[config.mk]
export PLATFORM = ihp-sg13g2
export DESIGN_NAME = csel_adder_pipe
export DESIGN_NICKNAME = d
export VERILOG_FILES = /design/src/rtl/csel_adder_pipe.sv
export SDC_FILE = /design/constraint.sdc
export NUM_CORES = 1
export LEC_CHECK = 0
export BUFFER_PORTS_ARGS = -buffer_cell sg13g2_buf_4
export CELL_PAD_IN_SITES_DETAIL_PLACEMENT = 1
export CELL_PAD_IN_SITES_GLOBAL_PLACEMENT = 1
export CORE_UTILIZATION = 30
export CTS_CLUSTER_SIZE = 6
export DETAILED_ROUTE_END_ITERATION = 12
export GPL_ROUTABILITY_DRIVEN = 0
export MAX_ROUTING_LAYER = Metal4
export PLACE_DENSITY = 0.56
export SETUP_SLACK_MARGIN = 0.5
export SYNTH_ARGS = -nofsm -noshare
export SYNTH_HDL_FRONTEND = slang
export SYNTH_SLANG_ARGS = --single-unit
[constraint.sdc]
create_clock -name clk -period 1.6 [get_ports clk]
set_input_delay 0.08 -clock clk [delete_from_list [all_inputs] [get_ports clk]]
set_output_delay 0.08 -clock clk [all_outputs]
set_load 0.01 [all_outputs]
[src/rtl/csel_adder_pipe.sv]
// csel_adder_pipe: pipelined carry-select add/sub with valid/ready backpressure.
// Define CSEL_ADD_SAT_EN to clamp the sum to signed max/min on overflow.
module csel_adder_pipe #(
  parameter int WIDTH     = 32,
  parameter int BLK       = 4,
  parameter int PIPE_BLKS = 4
) (
  input  logic             clk,
  input  logic             rst_n,
  input  logic             in_valid,
  output logic             in_ready,
  input  logic [WIDTH-1:0] a,
  input  logic [WIDTH-1:0] b,
  input  logic             cin,
  input  logic             sub,
  output logic             out_valid,
  input  logic             out_ready,
  output logic [WIDTH-1:0] sum,
  output logic             cout,
  output logic             ovf
);
  localparam int NBLK   = WIDTH / BLK;
  localparam int STAGES = NBLK / PIPE_BLKS;
  localparam int SW     = BLK * PIPE_BLKS;
  localparam int L      = STAGES - 1;
  genvar k, j;
  generate
    for (k = 0; k < STAGES; k++) begin : g_st
      // Stage k sees only the operand bits it has not yet consumed.
      localparam int UW = WIDTH - k * SW;
      logic [UW-1:0]         w_ua, w_ub;
      logic [(k+1)*SW-1:0]   w_sn;
      logic [SW-1:0]         w_s;
      logic                  w_ci, w_vi, w_nx, w_ld;
      logic                  r_v, r_c;
      logic [(k+1)*SW-1:0]   r_s;
      if (k == 0) begin : g_in
        assign w_ua = a;
        assign w_ub = sub ? ~b : b;
        assign w_ci = sub | cin;
        assign w_vi = in_valid;
        assign w_sn = w_s;
      end else begin : g_mid
        assign w_ua = g_st[k-1].g_up.r_ua;
        assign w_ub = g_st[k-1].g_up.r_ub;
        assign w_ci = g_st[k-1].r_c;
        assign w_vi = g_st[k-1].r_v;
        assign w_sn = {w_s, g_st[k-1].r_s};
      end
      for (j = 0; j < PIPE_BLKS; j++) begin : g_blk
        logic w_bc, w_co;
        if (j == 0) begin : g_rc
          assign w_bc = w_ci;
          assign {w_co, w_s[BLK-1:0]} = {1'b0, w_ua[BLK-1:0]} + {1'b0, w_ub[BLK-1:0]} + {{BLK{1'b0}}, w_bc};
        end else begin : g_cs
          logic [BLK:0] w_r0, w_r1;
          assign w_bc = g_blk[j-1].w_co;
          assign w_r0 = {1'b0, w_ua[j*BLK+:BLK]} + {1'b0, w_ub[j*BLK+:BLK]};
          assign w_r1 = {1'b0, w_ua[j*BLK+:BLK]} + {1'b0, w_ub[j*BLK+:BLK]} + (BLK+1)'(1);
          assign {w_co, w_s[j*BLK+:BLK]} = w_bc ? w_r1 : w_r0;
        end
      end
      assign w_ld = !r_v || w_nx;
      always_ff @(posedge clk or negedge rst_n)
        if (!rst_n) begin
          r_v <= 1'b0;
          r_c <= 1'b0;
          r_s <= '0;
        end else if (w_ld) begin
          r_v <= w_vi;
          r_c <= g_blk[PIPE_BLKS-1].w_co;
          r_s <= w_sn;
        end
      if (k < L) begin : g_up
        logic [UW-SW-1:0] r_ua, r_ub;
        assign w_nx = g_st[k+1].w_ld;
        always_ff @(posedge clk or negedge rst_n)
          if (!rst_n) begin
            r_ua <= '0;
            r_ub <= '0;
          end else if (w_ld) begin
            r_ua <= w_ua[UW-1:SW];
            r_ub <= w_ub[UW-1:SW];
          end
      end else begin : g_last
        logic r_o;
`ifdef CSEL_ADD_SAT_EN
        logic r_am;
        always_ff @(posedge clk or negedge rst_n)
          if (!rst_n) r_am <= 1'b0;
          else if (w_ld) r_am <= w_ua[UW-1];
`endif
        assign w_nx = out_ready;
        always_ff @(posedge clk or negedge rst_n)
          if (!rst_n) r_o <= 1'b0;
          else if (w_ld) r_o <= (w_ua[UW-1] == w_ub[UW-1]) && (w_s[SW-1] != w_ua[UW-1]);
      end
    end
  endgenerate
  assign in_ready  = g_st[0].w_ld;
  assign out_valid = g_st[L].r_v;
  assign cout      = g_st[L].r_c;
  assign ovf       = g_st[L].g_last.r_o;
`ifdef CSEL_ADD_SAT_EN
  assign sum = ovf ? {g_st[L].g_last.r_am, {(WIDTH-1){~g_st[L].g_last.r_am}}} : g_st[L].r_s;
`else
  assign sum = g_st[L].r_s;
`endif
endmodule

==> metrics.log, run 1 <==
INFO  metric run_status = finished, violations left
INFO  metric failing_checks = fanout limit, setup timing
INFO  metric final.period_utilization = 1.108
INFO  metric design.core.area = 0.03309 mm^2
INFO  metric worst_ep_required_time = 1.78 ns
INFO  metric switching_share = 0.2311
INFO  metric effective_utilization_at_floorplan = 0.3040
INFO  metric cp_num_cells = 13
INFO  metric ys_types = 34
INFO  metric cell_with_the_largest_stage_delay_on_the_worst_path = dfrbpq_2
INFO  metric antenna-diode-count = 0
INFO  metric maxClockFrequency = approximately 560 MHz
INFO  metric reg2reg_depth = 13
INFO  metric cp_data_arrival_time = about 2.0 ns
INFO  metric crit_chain = xnor2_1, buf_1, nor4_2, o21ai_1, a22oi_1, a22oi_1, nor3_2, a21o_1, o21ai_1, buf_1, nand4_1, o21ai_1, mux2_1
INFO  metric worst_path_most_repeated_cell = o21ai_1
INFO  metric r2r-start = g_st[0].g_up.r_ub[7]
INFO  metric floorplan.io_pins = 106
INFO  metric grt.total_usage = 0.09376
INFO  metric end_kind = register
INFO  metric die_outline_area = approximately 0.048 mm^2
INFO  metric cp_num_buf_inv = 2
INFO  metric num_vias = between 5,000 and 6,000
INFO  metric stdcell_area = 0.01441 mm^2
INFO  metric cts_tree = built
INFO  metric nNetsFinal = between 1,000 and 1,500
INFO  metric power-per-cell-area = between 500 and 600 mW/mm^2
INFO  metric synth-seq-area-share = 0.4139
INFO  metric die_h = 218.1 um
INFO  metric number_of_violations_reported_at_the_end_of_detailed_routing_iteration_0 = ~250
INFO  metric path_type_of_the_worst_setup_path = reg -> reg
INFO  metric numPlacedInstances = 836
INFO  metric placement.cell_area = 0.01217 mm^2
INFO  metric share_of_layout_cells_above_drive_strength_1 = 0.2279
INFO  metric final_hold_viol_count = 0
INFO  metric max_stage_delay = about 0.19 ns
INFO  metric ir_worst_vdd = between 0.008 and 0.009 V
INFO  metric synth.ff_latch_count = 85
INFO  metric avgSynthCellArea = ~16 um^2
INFO  metric syn_area = around 0.01 mm^2
INFO  metric largest_net_degree_at_the_start_of_global_routing = 17
INFO  metric synth_largest_area_cell = dfrbpq_1
INFO  metric remaining_drc_errors = 0
INFO  metric post_synthesis_cell_count = between 600 and 700
INFO  metric grt-ovfl-total = 0
INFO  metric timing.final.setup_violations = 8
INFO  metric ant_nets = 0
INFO  metric timing.final.crit_period = about 1.8 ns
INFO  metric dp_hpwl = slightly below 20,000 um
INFO  metric synth.cells.most_frequent = dfrbpq_1, xnor2_1, o21ai_1, nand2_1, a21oi_1
INFO  metric yosysWarningCount = 1
INFO  metric sequentialPowerShare = 0.463
INFO  metric final-max-slew-violation-count = 0
INFO  metric setup.worst_path.start_class = register
INFO  metric crit_path_max_fanout = 4
INFO  metric max-clock-path-buffers = 2
INFO  metric cts_max_level = 4
INFO  metric post_synth_main_area_contributors = dfrbpq_1, xnor2_1, o21ai_1, mux2_1, nand2_1
INFO  metric worst_skew_pair_later_pin_latency = about 0.30 ns
INFO  metric synth_top_area_share = 0.4139
INFO  metric p_int = 6.321 mW
INFO  metric hold_path_class = in -> reg
INFO  metric drt-vias-per-instance = between 5 and 6
INFO  metric clock_transition_at_the_registers_of_the_reported_paths = approximately 0.03 ns
INFO  metric numCtsBuffers = 17
INFO  metric postRouteWirelength = approximately 24,000 um
INFO  metric cts_root_buf = buf_8
INFO  metric yosysMostFrequentCell = dfrbpq_1
INFO  metric slew_headroom = 0.8619
INFO  metric worst_hold_startpoint = b[17]
INFO  metric worst_setup_path_startpoint = g_st[0].g_up.r_ub[7]
INFO  metric rows = 48
INFO  metric wire_per_inst = about 26 um
INFO  metric finalNonFillerCells = 952
INFO  metric n_tap_cell = 0
INFO  metric drt_pre_antenna_iters = 4
INFO  metric grt_first_pass_wirelength = between 30,000 and 40,000 um
INFO  metric postSynthNetCount = roughly 700
INFO  metric p_clk_frac = 0.275
INFO  metric fanout_violations = 1
INFO  metric timing.final.ws_setup = -0.1724 ns
INFO  metric port-buffer-count = 105
INFO  metric die_width = between 200 and 250 um
INFO  metric tightestPinTransition = about 0.35 ns
INFO  metric comb_power_share = 0.262
INFO  metric post-route-util = 0.4354
INFO  metric power.net_switching = 1.900 mW
INFO  metric grt_pass1_vias = 5,675
INFO  metric number_of_antenna_violations_at_the_first_check_in_global_routing = 0
INFO  metric cpLargestDelayFamily = compound AO/OA/AOI/OAI gates
INFO  metric area_delta_synth_final = 43.21%
INFO  metric total_leakage_power = 1197 nW
INFO  metric hold_path_depth = 3
INFO  metric grt_setup_unrepaired = yes
INFO  metric yosys_most_used_dff = dfrbpq_1
INFO  metric clock-sinks = 85
INFO  metric max_cap_viol_count = 0
INFO  metric clock_skew = approximately 0.0052 ns
[registers in the layout (all words and copies together) (netlist names)]
register        cells
cout                1
g_st.g_up.r_ua     16
g_st.r_c            1
g_st.r_s           16
g_st.r_v            1
sum                32
ovf                 1
out_valid           1
g_st.g_up.r_ub     16
[per-layer routing]
metal   vias up  part of all wire  wire (um)  track usage
Metal1     2858                 -          -            -
Metal2     2297              0.59      14330       0.1788
Metal4        0            0.0056        136            0
Metal3       31              0.41       9956       0.1005
Metal5        -                 0          0            -
[what timing repair did]
item | CTS | global route
setup endpoints to repair | 62 | 41
hold endpoints to repair | 23 | 0
gates cloned | 0 | 0
hold buffers | 22 | 0
resized for setup | 51 | 43
pin swaps | 39 | 33
setup buffers | 35 | 27
[tightest hold or removal path, cell delays in order]
cell and delay, ns:
buf_4 0.06, xnor2_1 0.07, o21ai_1 0.05
[final cells by class]
cell class	instances	area [um^2]
multi-input cells	481	5391
clock buffers	21	778.4
repair buffers	338	3899
inverters	16	101.6
flip-flops and latches	85	4179
fillers	2321	18690
clock inverters	11	59.88
[power by group through the flow]
stage	registers (mW)	logic, mW	clock network (mW)
2_1_floorplan	3.80	1.00	0
3_3_place_gp	3.82	1.84	0
3_5_place_dp	3.84	1.89	0
4_1_cts	3.82	2.06	2.29
5_1_grt	3.86	2.35	2.37
6_report	3.81	2.15	2.26
[final timing paths]
| kind | to | slack, ns |
|---|---|---|
| min in group asynchronous | sum[27] | 0.36 |
| hold reg to reg | g_st[0].r_s[0] | 0.28 |
| hold / removal | g_st[0].g_up.r_ub[1] | 0.005 |
| max in group asynchronous | g_st[0].g_up.r_ub[4] | 0.71 |
| setup reg to reg | ovf | -0.17 |
| setup / recovery | ovf | -0.17 |
[cell families after synthesis]
logic type | after synthesis | share of synthesized area
flip-flops | 85 | 0.4139
AO/OA/AOI/OAI | 153 | 0.1491
buffers and inverters | 68 | 0.06529
XOR/XNOR | 97 | 0.1400
multiplexers | 39 | 0.07070
AND/OR/NAND/NOR | 192 | 0.1611
[stage by stage]
stage / hold slack (ns) / worst slack [ns] / TNS (ns) / power [mW]
after floorplan: 0.1756 / -0.02830 / -0.03734 / 4.801
final: 0.005399 / -0.1724 / -0.6106 / 8.222
after global placement: 0.2437 / -0.1301 / -0.7538 / 5.667
after global routing: 0.003535 / -0.2872 / -1.599 / 8.580
after CTS: 0.0002969 / -0.1497 / -0.3836 / 8.169
after detailed placement: 0.2518 / -0.1728 / -1.628 / 5.729
[layout by cell type, fill, tap and decap left out, types with 6 or more instances in the layout]
cell	n
buf_1	167
buf_4	102
xnor2_1	77
dfrbpq_1	77
o21ai_1	76
nand2_1	55
nor2_1	37
mux2_1	37
a21oi_1	36
buf_2	33
inv_1	25
buf_16	23
dlygate4sd3_1	22
xor2_1	20
nand3_1	16
a22oi_1	14
nand2b_1	13
nor2b_1	12
buf_8	12
a221oi_1	10
and2_1	9
a21o_1	8
a21oi_2	8
dfrbpq_2	8
nor3_2	7
nor3_1	6
(Power assumes the default switching activity.)
==> run 2, diff against run 1 <==
CORE_ASPECT_RATIO = 0.9   (was default)
==> metrics.log, run 2 (synthesis results as in run 1) <==
INFO  metric max_stage_delay = approximately 0.18 ns
INFO  metric worst_path_most_repeated_cell = o21ai_1
INFO  metric floorplan.io_pins = roughly 110
INFO  metric failing_checks = fanout limit, setup timing
INFO  metric port-buffer-count = between 100 and 150
INFO  metric finalNonFillerCells = 934
INFO  metric ir_worst_vdd = 0.008949 V
INFO  metric hold_path_class = in -> reg
INFO  metric worst-r2r-setup-slack = -0.12 ns
INFO  metric setup.worst_path.start_class = register
INFO  metric drt-vias-per-instance = ~5.7
INFO  metric path_type_of_the_worst_setup_path = reg -> reg
INFO  metric timing.final.ws_setup = -0.1191 ns
INFO  metric clock_transition_at_the_registers_of_the_reported_paths = around 0.030 ns
INFO  metric nNetsFinal = roughly 1,000
INFO  metric drt_pre_antenna_iters = 4
INFO  metric cts_root_buf = buf_8
INFO  metric cpLargestDelayFamily = compound AO/OA/AOI/OAI gates
INFO  metric crit_path_max_fanout = 3
INFO  metric ant_nets = 0
INFO  metric fanout_violations = 1
INFO  metric num_vias = 5,294
INFO  metric stdcell_area = roughly 0.014 mm^2
INFO  metric power.net_switching = ~1.8 mW
INFO  metric fill_cells = ~2,300
INFO  metric mostFrequentLayoutCells = buf_1, buf_4, xnor2_1, o21ai_1, dfrbpq_1
INFO  metric crit_chain = xnor2_1, buf_1, and4_1, o21ai_1, a22oi_1, a22oi_1, nor3_2, a21o_1, o21ai_1, buf_2, nand4_1, o21ai_1, mux2_1
INFO  metric comb_power_share = 0.254
INFO  metric cp_num_buf_inv = 2
INFO  metric grt_setup_unrepaired = yes
INFO  metric die_width = ~230 um
INFO  metric dp_hpwl = between 15,000 and 20,000 um
INFO  metric remaining_drc_errors = 0
INFO  metric numCtsBuffers = 17
INFO  metric worst_skew_pair_later_pin_latency = around 0.30 ns
INFO  metric largest_net_degree_at_the_start_of_global_routing = 17
INFO  metric grt_first_pass_wirelength = roughly 38,000 um
INFO  metric timing.final.setup_violations = 5
INFO  metric p_clk_frac = 0.275
INFO  metric placement.cell_area = 0.01212 mm^2
INFO  metric area_delta_synth_final = 41.50%
INFO  metric sequentialPowerShare = 0.471
INFO  metric p_int = a little over 6 mW
INFO  metric final-max-slew-violation-count = 0
INFO  metric run_status = finished, violations left
INFO  metric timing.final.crit_period = around 1.7 ns
INFO  metric postRouteWirelength = between 20,000 and 25,000 um
INFO  metric total_leakage_power = between 1000 and 1500 nW
INFO  metric maxClockFrequency = slightly below 600 MHz
INFO  metric max-clock-path-buffers = 2
INFO  metric cts_tree = built
INFO  metric clock-sinks = 85
INFO  metric die_outline_area = 0.04760 mm^2
INFO  metric layout.cells.most_common = buf_1
INFO  metric wire_per_inst = 25.91 um
INFO  metric effective_utilization_at_floorplan = 0.3073
INFO  metric worst_ep_required_time = between 1.5 and 2 ns
INFO  metric power-per-cell-area = 567.4 mW/mm^2
INFO  metric n_tap_cell = 0
INFO  metric grt-ovfl-total = 0
INFO  metric number_of_antenna_violations_at_the_first_check_in_global_routing = 0
INFO  metric die_h = about 210 um
INFO  metric max_cap_viol_count = 0
INFO  metric switching_share = 0.2288
INFO  metric cp_data_arrival_time = roughly 1.9 ns
INFO  metric post-place-ws = -0.2567 ns
INFO  metric tightestPinTransition = about 0.35 ns
INFO  metric number_of_violations_reported_at_the_end_of_detailed_routing_iteration_0 = between 200 and 250
INFO  metric final_hold_viol_count = 0
INFO  metric share_of_layout_cells_above_drive_strength_1 = 0.2270
INFO  metric clock_skew = approximately 0.003 ns
INFO  metric end_kind = register
INFO  metric rows = 45
INFO  metric numPlacedInstances = slightly above 800
INFO  metric design.core.area = 0.03274 mm^2
INFO  metric cell_with_the_largest_stage_delay_on_the_worst_path = dfrbpq_1
INFO  metric grt_pass1_vias = between 5,000 and 6,000
INFO  metric antenna-diode-count = 0
INFO  metric largest_register_ff_count = 32
INFO  metric slew_headroom = 0.8603
INFO  metric final.period_utilization = 1.074
INFO  metric cts_max_level = 4
INFO  metric grt.total_usage = 0.09492
## run 2: final cells by class
cell class | count | area (um^2) | share of cell area
timing repair buffer | 324 | 3750 | 0.2634
multi-input combinational | 481 | 5385 | 0.3783
clock inverter | 11 | 59.88 | 0.004206
clock buffer | 17 | 749.3 | 0.05264
sequential | 85 | 4186 | 0.2940
inverter | 16 | 105.2 | 0.007392
## run 2: final timing paths
path	end	depth (start not counted)	start
min in group asynchronous	sum[6]	2	rst_n
hold / removal	g_st[0].g_up.r_ub[15]	3	b[31]
setup / recovery	ovf	13	g_st[0].g_up.r_ub[7]
hold reg to reg	out_valid	1	g_st[0].r_v
setup reg to reg	ovf	13	g_st[0].g_up.r_ub[7]
max in group asynchronous	sum[20]	4	rst_n
## run 2: repair_timing
action / 4_1_cts / 5_1_grt
gates resized for setup: 51 / 32
pin swaps: 43 / 21
setup buffers: 29 / 20
endpoints found under the setup margin: 60 / 53
hold buffers: 29 / 0
hold endpoints to repair: 29 / 0
## run 2: power by group through the flow
| stage | sequential, mW | clock, mW | combinational (mW) |
|---|---|---|---|
| 2_1_floorplan | 3.80 | 0 | 1.00 |
| 3_3_place_gp | 3.82 | 0 | 1.84 |
| 3_5_place_dp | 3.83 | 0 | 1.88 |
| 4_1_cts | 3.82 | 2.26 | 2.02 |
| 5_1_grt | 3.87 | 2.34 | 2.26 |
| 6_report | 3.80 | 2.22 | 2.06 |
## run 2: layer usage
| metal | track usage | up-vias | part of all wire | wire, um |
|---|---|---|---|---|
| Metal1 | - | 2811 | - | - |
| Metal2 | 0.1684 | 2433 | 0.54 | 13100 |
| Metal3 | 0.1108 | 50 | 0.45 | 10850 |
| Metal4 | 0.0008418 | 0 | 0.010 | 247 |
| Metal5 | - | - | 0 | 0 |
## run 2: tightest hold or removal path, cell delays in order
cell,delay (ns)
buf_4,0.06
xnor2_1,0.07
o21ai_1,0.05
## run 2: through the flow
stage / util / hold WS [ns] / setup TNS (ns) / total power [mW]
5_1_grt: 0.4348 / 0.01737 / -1.291 / 8.469
6_report: 0.4348 / 0.01257 / -0.3635 / 8.078
3_5_place_dp: 0.3701 / 0.2513 / -1.767 / 5.712
3_3_place_gp: 0.3701 / 0.2463 / -1.180 / 5.664
2_1_floorplan: - / 0.1756 / -0.03734 / 4.801
4_1_cts: 0.4247 / 0.003151 / -0.2315 / 8.098
